[src/rtl/interdevice_tx_arbiter.sv]
// interdevice_tx_arbiter: packet-granular round-robin sharing of the tx link.
// Optional stall watchdog enabled by defining INTERDEVICE_ARB_TIMEOUT_EN.
module interdevice_tx_arbiter #(
    parameter int NUM_REQ    = 3,
    parameter int FLIT_WIDTH = 64,
    parameter int TIMEOUT    = 256
) (
    input  logic                          clk,
    input  logic                          rst_n,
    input  logic [NUM_REQ-1:0]            in_valid,
    input  logic [NUM_REQ*FLIT_WIDTH-1:0] in_flit,
    input  logic [NUM_REQ-1:0]            in_last,
    output logic [NUM_REQ-1:0]            in_ready,
    output logic                          out_valid,
    output logic [FLIT_WIDTH-1:0]         out_flit,
    output logic                          out_last,
    input  logic                          out_ready,
    output logic [NUM_REQ-1:0]            grant,
    output logic                          busy,
    output logic                          timeout_err
);
    localparam int          PW   = $clog2(NUM_REQ);
    localparam logic [PW:0] NREQ = (PW+1)'(NUM_REQ);

    typedef enum logic {IDLE, BUSY} state_t;

    state_t             state_q, state_d;
    logic [NUM_REQ-1:0] grant_q, grant_d;
    logic [PW-1:0]      rr_ptr_q, rr_ptr_d;
    logic               hs;
    logic               expire;
    logic               pick_found;
    logic [PW-1:0]      pick_idx;
    logic [PW:0]        cand;

    // Search from rr_ptr upward; wrap by explicit compare for non-pow2 counts
    always_comb begin
        pick_found = 1'b0;
        pick_idx   = '0;
        cand       = '0;
        for (int k = 0; k < NUM_REQ; k++) begin
            cand = {1'b0, rr_ptr_q} + (PW+1)'(k);
            if (cand >= NREQ) begin
                cand = cand - NREQ;
            end
            if (!pick_found && in_valid[cand[PW-1:0]]) begin
                pick_found = 1'b1;
                pick_idx   = cand[PW-1:0];
            end
        end
    end

    always_ff @(posedge clk or negedge rst_n) begin
        if (!rst_n) begin
            state_q  <= IDLE;
            grant_q  <= '0;
            rr_ptr_q <= '0;
        end else begin
            state_q  <= state_d;
            grant_q  <= grant_d;
            rr_ptr_q <= rr_ptr_d;
        end
    end

    always_comb begin
        state_d  = state_q;
        grant_d  = grant_q;
        rr_ptr_d = rr_ptr_q;
        unique case (state_q)
            IDLE: begin
                if (pick_found) begin
                    state_d  = BUSY;
                    grant_d  = NUM_REQ'(1) << pick_idx;
                    rr_ptr_d = (pick_idx == PW'(NUM_REQ - 1)) ? '0
                                                              : pick_idx + PW'(1);
                end
            end
            BUSY: begin
                if ((hs && out_last) || expire) begin
                    state_d = IDLE;
                    grant_d = '0;
                end
            end
        endcase
    end

    // grant_q is zero outside BUSY, so it alone gates the pass-through
    always_comb begin
        out_valid = 1'b0;
        out_flit  = '0;
        out_last  = 1'b0;
        in_ready  = '0;
        for (int i = 0; i < NUM_REQ; i++) begin
            if (grant_q[i]) begin
                out_valid   = in_valid[i];
                out_flit    = in_flit[i*FLIT_WIDTH +: FLIT_WIDTH];
                out_last    = in_last[i];
                in_ready[i] = out_ready;
            end
        end
    end

    assign hs    = out_valid & out_ready;
    assign grant = grant_q;
    assign busy  = (state_q == BUSY);

`ifdef INTERDEVICE_ARB_TIMEOUT_EN
    localparam int CW = $clog2(TIMEOUT + 1);

    logic [CW-1:0] stall_q, stall_d;
    logic          timeout_err_q;

    // Counts no-handshake BUSY cycles; zero whenever not BUSY
    always_comb begin
        stall_d = '0;
        expire  = 1'b0;
        if (state_q == BUSY && !hs) begin
            if (stall_q == CW'(TIMEOUT - 1)) begin
                expire = 1'b1;
            end else begin
                stall_d = stall_q + CW'(1);
            end
        end
    end

    always_ff @(posedge clk or negedge rst_n) begin
        if (!rst_n) begin
            stall_q       <= '0;
            timeout_err_q <= 1'b0;
        end else begin
            stall_q       <= stall_d;
            timeout_err_q <= expire;
        end
    end

    assign timeout_err = timeout_err_q;
`else
    assign expire      = 1'b0;
    assign timeout_err = 1'b0;
`endif

endmodule

[config.mk]
export PLATFORM = asap7
export DESIGN_NAME = interdevice_tx_arbiter
export DESIGN_NICKNAME = d
export VERILOG_FILES = /design/src/rtl/interdevice_tx_arbiter.sv
export SDC_FILE = /design/constraint.sdc
export NUM_CORES = 1
export LEC_CHECK = 0
export BUFFER_PORTS_ARGS = -buffer_cell BUFx2_ASAP7_75t_R
export CORE_MARGIN = 1.2
export CORE_UTILIZATION = 35
export CORNER = TC
export DETAILED_ROUTE_END_ITERATION = 12
export GPL_ROUTABILITY_DRIVEN = 0
export PLACE_DENSITY = 0.88
export RECOVER_POWER = 50
export SYNTH_ARGS = -nofsm -noshare
export SYNTH_HDL_FRONTEND = slang
export SYNTH_SLANG_ARGS = --single-unit
[constraint.sdc]
# times in ps, capacitances in fF
create_clock -name clk -period 640 [get_ports clk]
set_clock_uncertainty 15 [all_clocks]
set_input_delay 32 -clock clk [delete_from_list [all_inputs] [get_ports clk]]
set_output_delay 32 -clock clk [all_outputs]
set_load 1 [all_outputs]
# Word-level counts from Yosys, hierarchy flattened
# Index checks and enable logic that the tools add are counted.
[totals]
register_bits = 6
inputBits = 201
elab_cells = 62
[op_classes]
addsub = 6
n_lt_le_gt_ge = 6
n_eq_ne = 3
shift = 1
n_mux = 34
bitwise = 2
reduce_logical = 7
[ops]
columns = ["operator", "count"]
rows = [
  ["$mux 64", 3],
  ["$mux 1", 17],
  ["$mux 2", 7],
  ["$lt 2x3->1 const B", 3],
  ["$bmux 1 s2", 3],
  ["$ge 3x2->1 const B", 2],
  ["$mux 3", 2],
  ["$pmux 3 s2", 1],
  ["$sub 2x2->2 const B", 3],
  ["$reduce_and 2->1", 2],
  ["$add 2x1->3 const B", 1],
  ["$add 2x2->3 const B", 1],
  ["$logic_and 1x1->1", 3],
  ["$shl 1x2->3 const A", 1],
  ["$add 2x1->2 const B", 1],
  ["$eq 2x2->1 const B", 1],
  ["$ge 2x2->1 const B", 1],
  ["$logic_not 1->1", 2],
  ["$ne 2x1->1 const B", 1],
  ["$ne 2x2->1 const B", 1],
  ["$pmux 1 s2", 1],
  ["$and 1x1->1", 1],
  ["$not 1->1", 1],
]

# Depth between registers and ports, before layout
# Gate-level depths: netlist of the first run.
[logic_depth]
depth_word = 14
ltp_mapped = 5
depth_no_buf = 5

# Least setup slack after synthesis of the first run
# OpenSTA, ideal clock, no wires.
[synth_timing]
path_kind = "reg-to-output"
start = "register grant_q[1] (netlist: grant[1])"
end = "output port out_flit[0]"
arrival_time_ps = 203.4
t_required_ps = 593.0
slack_ps = 389.6
stages_incl_launch_ff = 6
path_buffers = 2
path_cell_list = "DFFASRHQNx1 INVx2 BUFx2 BUFx2 AO221x1 OA21x2"
[synth_via]
elab_chain_cells = 2
[synth_lines]
columns = ["item", "line", "source"]
rows = [
  ["from (decl)", "28", "logic [NUM_REQ-1:0] grant_q, grant_d;"],
  ["from (signal assigned)", "60", "grant_q <= grant_d;"],
  ["$mux 64 (2 in series)", "94", "if (grant_q[i]) begin"],
  ["to (decl)", "15", "output logic [FLIT_WIDTH-1:0] out_flit,"],
]
# No other way between the ends.

# Worst setup path in the final report of the first run
[layout_timing]
start = "register grant_q[1] (netlist: grant[1])"
end = "output port out_flit[20]"
# Same word-level chain as after synthesis.

==> impl_metrics.yaml, run 1 <==
status:
  status: "complete, but fails checks"
  violations: "slew limit"
logic_synthesis:
  synth_area_um2: 24.0
  synth.top_cell.area_share_pct: 40.2
  synth_warnings: 1
  synth-seq-cells: 6
  synth_top_area_cell: "AO221x1"
  synth_area_leaders: "AO221x1, OA21x2, DFFASRHQNx1"
  syn_inst: 205
  synth_cell_type_count: 22
  ys_seq_area_share_pct: 9.49
  synth.avg_cell_area_um2: 0.117
clock_network:
  cts_sinks: 6
  cts_tree: "built"
  h-tree-depth: 1
  cts_root_buffer: "BUFx2"
  clock_latency_ps: 36
  post_cts_resized: 0
  numCtsBuffers: 3
  cts.clk_slew.worst_paths_ps: 14
  cts_buffer_depth: 2
drt:
  vias_per_cell: 7.31
  top_layer: "M5"
  wl_m2_um: 373
  routedWlPerCell_um: 2.53
  via_count: 3808
  routed-wl-m3_um: 554
  dr_wl_m4_um: 251
  dr.pass1.iters: 4
  drc: 0
  drtAntennaViolNets: 0
  drt_iter0_markers: 260
  drt-total-wl_mm: 1.32
cells_and_area:
  postLayoutCoreUtil_pct: 66.4
  stdcell_count: 521
  syn2layout_area_growth_pct: 84.4
  diodes: 0
  design_area_um2: 44.2
  nNetsFinal: 664
  drive_gt1_share_pct: 77.0
setup_path:
  worstSetupPathType: "reg -> out"
  crit_buf_inv: 2
  slowest_delay_ps: 177
  crit_chain: "INVx1 > AO221x1 > OA21x2 > BUFx2"
  cp_max_fo: 69
  required_ps: 593
  endpoint_kind: "output port"
  reg2reg_slack_ps: 192
  slowest_stage: "INVx1"
  critical-path-top-delay-family: "buffers and inverters"
  cp-start-kind: "register"
  arrival_ps: 443
floorplanning:
  die_w_um: 10.7
  dieArea_um2: 114
  core_um2: 66.5
  dieHeight_um: 10.7
  io_pins: 275
  start_util_pct: 36.0
  row_count: 30
hold_path:
  hold_class: "in -> async"
sta:
  setup_viol: 0
  slew_violations: 140
  timing.final.crit_share_pct: 76.5
  max_slew_margin_pct: -30.7
  hold_viol: 0
  setup_tns_ps: 0
  worst_pin_slew_ps: 418
  layout_min_cycle_time_ps: 490
  rsz0062_at_grt: "no"
  fmax_mhz: 2040
  setup_slack_ps: 150
power_and_ir_drop:
  ir_drop_mv: 2.19
  p_leak_nw: 42.2
  power_density_mw_per_mm2: 7270
placed_design:
  post-place-ws_ps: 300
  place_inst: 516
  portBuffers: 273
  dpl_cell_area_um2: 43.8
  dp_hpwl_mm: 1.08
grt:
  grt_pass1_wl_mm: 1.87
  grt_max_degree: 70
  grtUsageTotal_pct: 12.9
  grt_pass1_vias: 3552
  grt_overflow: 0
run:
  max_cap_viol_count: 0
==> cell families (layout without fill, tap and decap cells) <==
logic type             Yosys count  after routing  share of synthesized area (%)
buffers and inverters           36            287                           10.3
AOI/OAI and AO/OA              141            141                           72.2
and+or+nand+nor                 20             20                           7.67
DFF                              6              6                           9.49
other                            2              7                          0.365
==> path summary, 6_finish.rpt <==
kind | startpoint | to | cells after the start
setup / recovery | grant[1]$_DFFE_PN0P_ | out_flit[20] | 4
hold / removal | rst_n | rr_ptr_q[1]$_DFFE_PN0P_ | 3
setup reg to reg | grant[1]$_DFFE_PN0P_ | grant[2]$_DFFE_PN0P_ | 5
hold reg to reg | rr_ptr_q[1]$_DFFE_PN0P_ | rr_ptr_q[1]$_DFFE_PN0P_ | 2
max in group asynchronous | rst_n | grant[2]$_DFFE_PN0P_ | 3
min in group clk | in_valid[0] | rr_ptr_q[0]$_DFFE_PN0P_ | 3
==> layout make-up <==
type / instances / area [um2]
tie: 7 / 0.306
multi-input combinational: 161 / 19.1
timing repair buffer: 276 / 20.1
fill: 384 / 22.3
inverter: 8 / 0.350
sequential: 6 / 2.27
tap: 60 / 1.75
clock buffer: 3 / 0.219
==> sequential cells by signal, summed over array words and instances, names as in the netlist <==
| register | count |
|---|---|
| busy | 1 |
| grant | 3 |
| rr_ptr_q | 2 |
==> layer usage <==
metal,up-vias,GRT usage (%)
M1,1367,-
M2,1816,25.6
M3,469,24.8
M4,156,6.89
M5,0,5.81
M6,0,0
M7,-,0
==> cell usage in the layout, fill, tap and decap left out <==
master       Yosys  routed
AND2x4           1       1
AND2x2           8       8
OR3x1            3       3
AO21x1           6       6
TIEHIx1          1       6
NOR2x1           2       2
AND3x1           1       1
AO221x1         66      66
AO32x1           1       1
BUFx3            2       1
OAI21x1          1       1
DFFASRHQNx1      6       6
OA21x2          65      65
NAND2x1          2       2
TIELOx1          1       1
AND4x1           2       2
INVx1            5       8
OR2x2            1       1
BUFx2           26     278
AO22x1           1       1
OA22x2           1       1
==> repair_timing <==
| action | CTS | global route |
|---|---|---|
| hold buffers | 2 | 0 |
| setup buffers | 0 | 0 |
| endpoints found under the hold margin | 6 | 0 |
==> cells in the mapped netlist <==
master	count
BUFx2	26
OR3x1	3
AND2x4	1
OR2x2	1
AO221x1	66
TIELOx1	1
OA22x2	1
AO22x1	1
NAND2x1	2
AND4x1	2
AND3x1	1
INVx2	3
BUFx3	2
AND2x2	8
NOR2x1	2
AO21x1	6
TIEHIx1	1
OAI21x1	1
DFFASRHQNx1	6
INVx1	5
OA21x2	65
AO32x1	1
==> where the power goes <==
group          total, mW  internal (mW)  switching, mW
logic              0.297          0.182          0.115
registers         0.0157         0.0131        0.00261
clock network    0.00879        0.00476        0.00404
total              0.321          0.200          0.121
==> per-stage QoR <==
stage	power, mW	hold WS, ps
6_report	0.321	6.08
5_1_grt	0.334	7.14
4_1_cts	0.316	5.60
3_5_place_dp	0.306	15.0
3_3_place_gp	0.303	14.5
2_1_floorplan	0.207	-4.16
==> worst register-to-register path, stage by stage, from the launching register on <==
cell,delay [ps]
DFFASRHQNx1,70
INVx1,178
AO221x1,94
AND4x1,36
NAND2x1,16
AO32x1,32
No activity file was read; power rests on OpenSTA's default activity.
==> run 2: changes to the inputs <==
Settings changed: ABC_AREA from default to 1, CORE_UTILIZATION 35 to 34, PLACE_DENSITY 0.88 to 0.8.
Clock period 640 ps to 420 ps, I/O delays scaled along.
==> impl_metrics.yaml, run 2 <==
status:
  status: "finished, final reports clean"
floorplanning:
  die_w_um: 12.0
  start_util_pct: 34.8
  core_um2: 90.3
  dieHeight_um: 12.0
  dieArea_um2: 144
  row_count: 35
  io_pins: 275
power_and_ir_drop:
  power_density_mw_per_mm2: 13400
  p_seq_share_pct: 5.0
  swShare_pct: 44.2
  comb_power_share_pct: 93.2
  power_uw: 692
  ir_drop_mv: 3.98
  p_int_uw: 386
  clock_power_share_pct: 1.8
  p_leak_nw: 41.2
  p_switching_uw: 306
clock_network:
  cts_sinks: 6
  clock_latency_ps: 36
  cts.clk_slew.worst_paths_ps: 12
  h-tree-depth: 1
  post_cts_resized: 0
  cts_tree: "built"
  cts_buffer_depth: 2
  numCtsBuffers: 3
  cts_root_buffer: "BUFx2"
sta:
  whs_ps: 11.6
  setup_tns_ps: 0
  worst_pin_slew_ps: 259
  setup_viol: 0
  fmax_mhz: 2770
  timing.final.crit_share_pct: 86.0
  layout_min_cycle_time_ps: 361
  rsz0062_at_grt: "no"
  max_slew_margin_pct: 19.1
  hold_viol: 0
  slew_violations: 0
placed_design:
  dpl_cell_area_um2: 51.5
  dp_hpwl_mm: 1.13
  portBuffers: 273
setup_path:
  ff2ff_path_depth: 6
  r2r-start: "grant[1]$_DFFE_PN0P_"
  required_ps: 384
  cp_max_fo: 68
  endpoint_kind: "output port"
  reg2reg_slack_ps: 78
  cp-start-kind: "register"
  worstSetupPathType: "reg -> out"
  arrival_ps: 325
  timing.rr.end: "grant[0]$_DFFE_PN0P_"
drt:
  drt_iter0_markers: 165
  vias_per_cell: 6.97
  drtAntennaViolNets: 0
  via_count: 4331
  drt-total-wl_mm: 1.39
  routedWlPerCell_um: 2.23
  dr.pass1.iters: 4
  drc: 0
logic_synthesis:
  ys_seq_area_share_pct: 7.24
  synth-seq-cells: 6
  syn_inst: 298
  ys.flop_type: "DFFASRHQNx1"
  synth_commonest_cells: "AND3x1, AO21x1, OA22x2, BUFx2, INVx1"
  yosysMostFrequentCell: "AND3x1"
  synth.top_cell.area_share_pct: 29.7
  synth_top_area_cell: "OA22x2"
  synth.avg_cell_area_um2: 0.105
  synth_area_um2: 31.4
  synth_warnings: 1
  synth_cell_type_count: 26
  synth_area_leaders: "OA22x2, AND3x1, AO21x1"
  async_flop_share_pct: 100
cells_and_area:
  nFillCells: 504
  layout_common_cells: "BUFx2, AND3x1, AO21x1, OA22x2, INVx1"
  diodes: 0
  largest_register_ffs: 3
  design_area_um2: 51.8
  syn2layout_area_growth_pct: 64.8
  nNetsFinal: 754
  multi_input_area_um2: 25.4
  final_common_cell: "BUFx2"
  postLayoutCoreUtil_pct: 57.3
  drive_gt1_share_pct: 66.1
  regArea_um2: 2.27
hold_path:
  hold_class: "in -> async"
grt:
  grt_pass1_vias: 4133
  grt_pass1_wl_mm: 2.11
  grt_overflow: 0
  grtUsageTotal_pct: 10.9
  grt_max_degree: 69
run:
  max_cap_viol_count: 0
-- run 2: cell types whose count changed in the layout (fill, tap and decap cells not counted), sizes merged, moves of 7 or more --
cell / change
AO221: -66
INV: +8
NOR2: +9
OA22: +63
AND2: -8
AO21: +59
BUF: +7
OA21: -61
AND3: +66
-- run 2: power groups by stage --
stage	registers (mW)	clock network (mW)	logic [mW]
floorplan	0.0364	0	0.458
global placement	0.0358	0	0.642
detailed placement	0.0361	0	0.647
CTS	0.0358	0.0127	0.650
global route	0.0351	0.0136	0.675
finish	0.0344	0.0127	0.645
-- run 2: worst max-delay path by stage --
stage                                  startpoint                   end  slack [ps]
after detailed placement     grant[2]$_DFFE_PN0P_  grant[1]$_DFFE_PN0P_         120
after global placement       grant[2]$_DFFE_PN0P_  grant[1]$_DFFE_PN0P_         123
after global routing         grant[2]$_DFFE_PN0P_             out_valid          42
after CTS                    grant[2]$_DFFE_PN0P_          out_flit[59]          83
final                        grant[2]$_DFFE_PN0P_             out_valid          59
after floorplan           rr_ptr_q[0]$_DFFE_PN0P_  grant[1]$_DFFE_PN0P_         158
-- run 2: final cells by class --
type	count	share of cell area, %
Clock buffer	3	0.423
Tie cell	7	0.592
Tap cell	70	3.94
Sequential cell	6	4.39
Multi-Input combinational cell	236	49.0
Timing Repair Buffer	283	40.1
Inverter	16	1.52
-- run 2: cells by family after synthesis --
kind of cell | share of synthesized area [%]
flip-flops | 7.24
AO/OA/AOI/OAI | 52.6
other | 0.279
AND/OR/NAND/NOR | 28.4
buffers and inverters | 11.5
-- run 2: worst max-delay path, stage by stage, from the launching register on --
cell and delay (ps):
DFFASRHQNx1 61, BUFx2 93, NOR2x1 46, AOI21x1 35, BUFx2 28
-- run 2: per-stage QoR --
step                      cells  setup slack, ps
final                       621             59.0
after global routing        621             41.6
after CTS                   621             83.5
after detailed placement    615              120
after global placement      615              123
after floorplan             303              158
-- run 2: per-layer routing --
metal / global-route usage [%] / wire, um / up-vias
M6: 0 / 0 / 0
M4: 4.71 / 191 / 158
M3: 20.0 / 599 / 456
M2: 22.9 / 447 / 2093
M1: - / - / 1624
M7: 0 / 0 / -
M5: 6.24 / 146 / 0
-- run 2: repair_timing --
action | 4_1_cts | 5_1_grt
setup buffers | 0 | 0
endpoints found under the hold margin | 6 | 0
hold buffers | 3 | 0
==> run 3: changes to the inputs <==
--- a/config.mk
+++ b/config.mk
@@ -11,4 +11,5 @@
 export CORE_UTILIZATION = 34
 export CORNER = TC
+export CTS_CLUSTER_SIZE = 28
 export DETAILED_ROUTE_END_ITERATION = 12
 export GPL_ROUTABILITY_DRIVEN = 0
==> constraint.sdc (replaced) <==
# times in ps, capacitances in fF
create_clock -name clk -period 420 [get_ports clk]
set_clock_uncertainty 15 [all_clocks]
set_input_delay 63 -clock clk [delete_from_list [all_inputs] [get_ports clk]]
set_output_delay 63 -clock clk [all_outputs]
set_load 1 [all_outputs]
==> impl_metrics.yaml, run 3 (synthesized netlist as in run 2, its figures left out) <==
status:
  status: "finished, final reports clean"
sta:
  rsz0062_at_grt: "no"
  hold_viol: 0
  whs_ps: 6.93
  fmax_mhz: 2670
  slew_violations: 0
  worst_pin_slew_ps: 195
  layout_min_cycle_time_ps: 375
  setup_tns_ps: 0
  timing.final.crit_share_pct: 89.2
  max_slew_margin_pct: 39.1
  setup_viol: 0
clock_network:
  clock_latency_ps: 35
  cts_sinks: 6
  post_cts_resized: 0
  postCtsSetupBuffers: 0
  cts_buffer_depth: 2
  cts_root_buffer: "BUFx2"
  h-tree-depth: 1
  cts_hold_buf: 0
  cts_tree: "built"
  cts.clk_slew.worst_paths_ps: 12
  numCtsBuffers: 3
grt:
  grtUsageTotal_pct: 10.9
  gr-usage-m2_pct: 23.0
  grt_overflow: 0
  top_usage_layer: "M2"
  grt_pass1_vias: 4303
  use_m3_pct: 19.1
  grt_max_degree: 69
  grt_pass1_wl_mm: 2.11
  m4_usage_pct: 4.79
cells_and_area:
  nNetsFinal: 752
  layout_common_cells: "BUFx2, AND3x1, AO21x1, OA22x2, INVx1"
  postLayoutCoreUtil_pct: 57.1
  largest_register_ffs: 3
  design_area_um2: 51.6
  drive_gt1_share_pct: 66.1
  diodes: 0
  nFillCells: 527
  final_common_cell: "BUFx2"
  syn2layout_area_growth_pct: 64.3
setup_path:
  cp_max_fo: 67
  required_ps: 342
  slowest_stage: "BUFx3"
  arrival_ps: 297
  slowest_delay_ps: 69
  critical-path-top-delay-family: "buffers and inverters"
  endpoint_kind: "output port"
  worstSetupPathType: "reg -> out"
  crit_buf_inv: 2
  crit_chain: "BUFx3 > AND3x1 > OA22x2 > BUFx2"
  cp-start-kind: "register"
hold_path:
  hold_class: "in -> async"
power_and_ir_drop:
  ir_drop_mv: 3.56
  p_leak_nw: 41.0
  power_density_mw_per_mm2: 13400
floorplanning:
  die_w_um: 12.0
  io_pins: 275
  row_count: 35
  dieHeight_um: 12.0
  start_util_pct: 34.8
  core_um2: 90.3
  dieArea_um2: 144
run:
  max_cap_viol_count: 0
drt:
  drt_iter0_markers: 154
  drc: 0
  drt-total-wl_mm: 1.39
  vias_per_cell: 6.96
  via_count: 4307
  routedWlPerCell_um: 2.24
  drtAntennaViolNets: 0
  dr.pass1.iters: 3
placed_design:
  dp_hpwl_mm: 1.13
  portBuffers: 273
  dpl_cell_area_um2: 51.5
run 3: cell types whose count changed in the layout (fill, tap and decap cells not counted), sizes merged:
cell and change:
BUF -2
run 3: area by class of cell:
cell class	instances	area [um2]	share of cell area (%)
multi-input cells	236	25.4	49.2
repair buffers	281	20.6	39.9
flip-flops and latches	6	2.27	4.41
well taps	70	2.04	3.96
inverters	16	0.802	1.55
tie cells	7	0.306	0.594
clock buffers	3	0.219	0.424
run 3: where the power goes:
| part | leakage (nW) | total, mW | internal [mW] | switching [mW] |
|---|---|---|---|---|
| clock | 0.205 | 0.0127 | 0.00722 | 0.00549 |
| combinational | 39.8 | 0.644 | 0.351 | 0.292 |
| sequential | 1.02 | 0.0348 | 0.0262 | 0.00858 |
| total | 41.0 | 0.691 | 0.385 | 0.306 |
run 3: path summary, 6_finish.rpt:
path | endpoint | cells after the start | start | slack [ps]
worst min register to register | grant[1]$_DFFE_PN0P_ | 2 | busy$_DFF_PN0_ | 72
min in group clk | grant[1]$_DFFE_PN0P_ | 2 | busy$_DFF_PN0_ | 72
worst min-delay path | busy$_DFF_PN0_ | 1 | rst_n | 7
max in group asynchronous | rr_ptr_q[0]$_DFFE_PN0P_ | 1 | rst_n | 369
worst max-delay path | out_flit[51] | 4 | grant[1]$_DFFE_PN0P_ | 45
worst max register to register | grant[2]$_DFFE_PN0P_ | 6 | grant[1]$_DFFE_PN0P_ | 110
run 3: layer usage:
layer  up-vias  wire length, um
M3         439              558
M4         161              195
M1        1620                -
M2        2087              466
M6           0                0
M5           0              165
M7           -                0
run 3: stage by stage:
stage,cells,power [mW],worst slack [ps]
finish,619,0.691,45.3
global route,619,0.722,39.3
CTS,619,0.698,60.8
detailed placement,616,0.683,101
global placement,616,0.677,103
floorplan,303,0.495,140
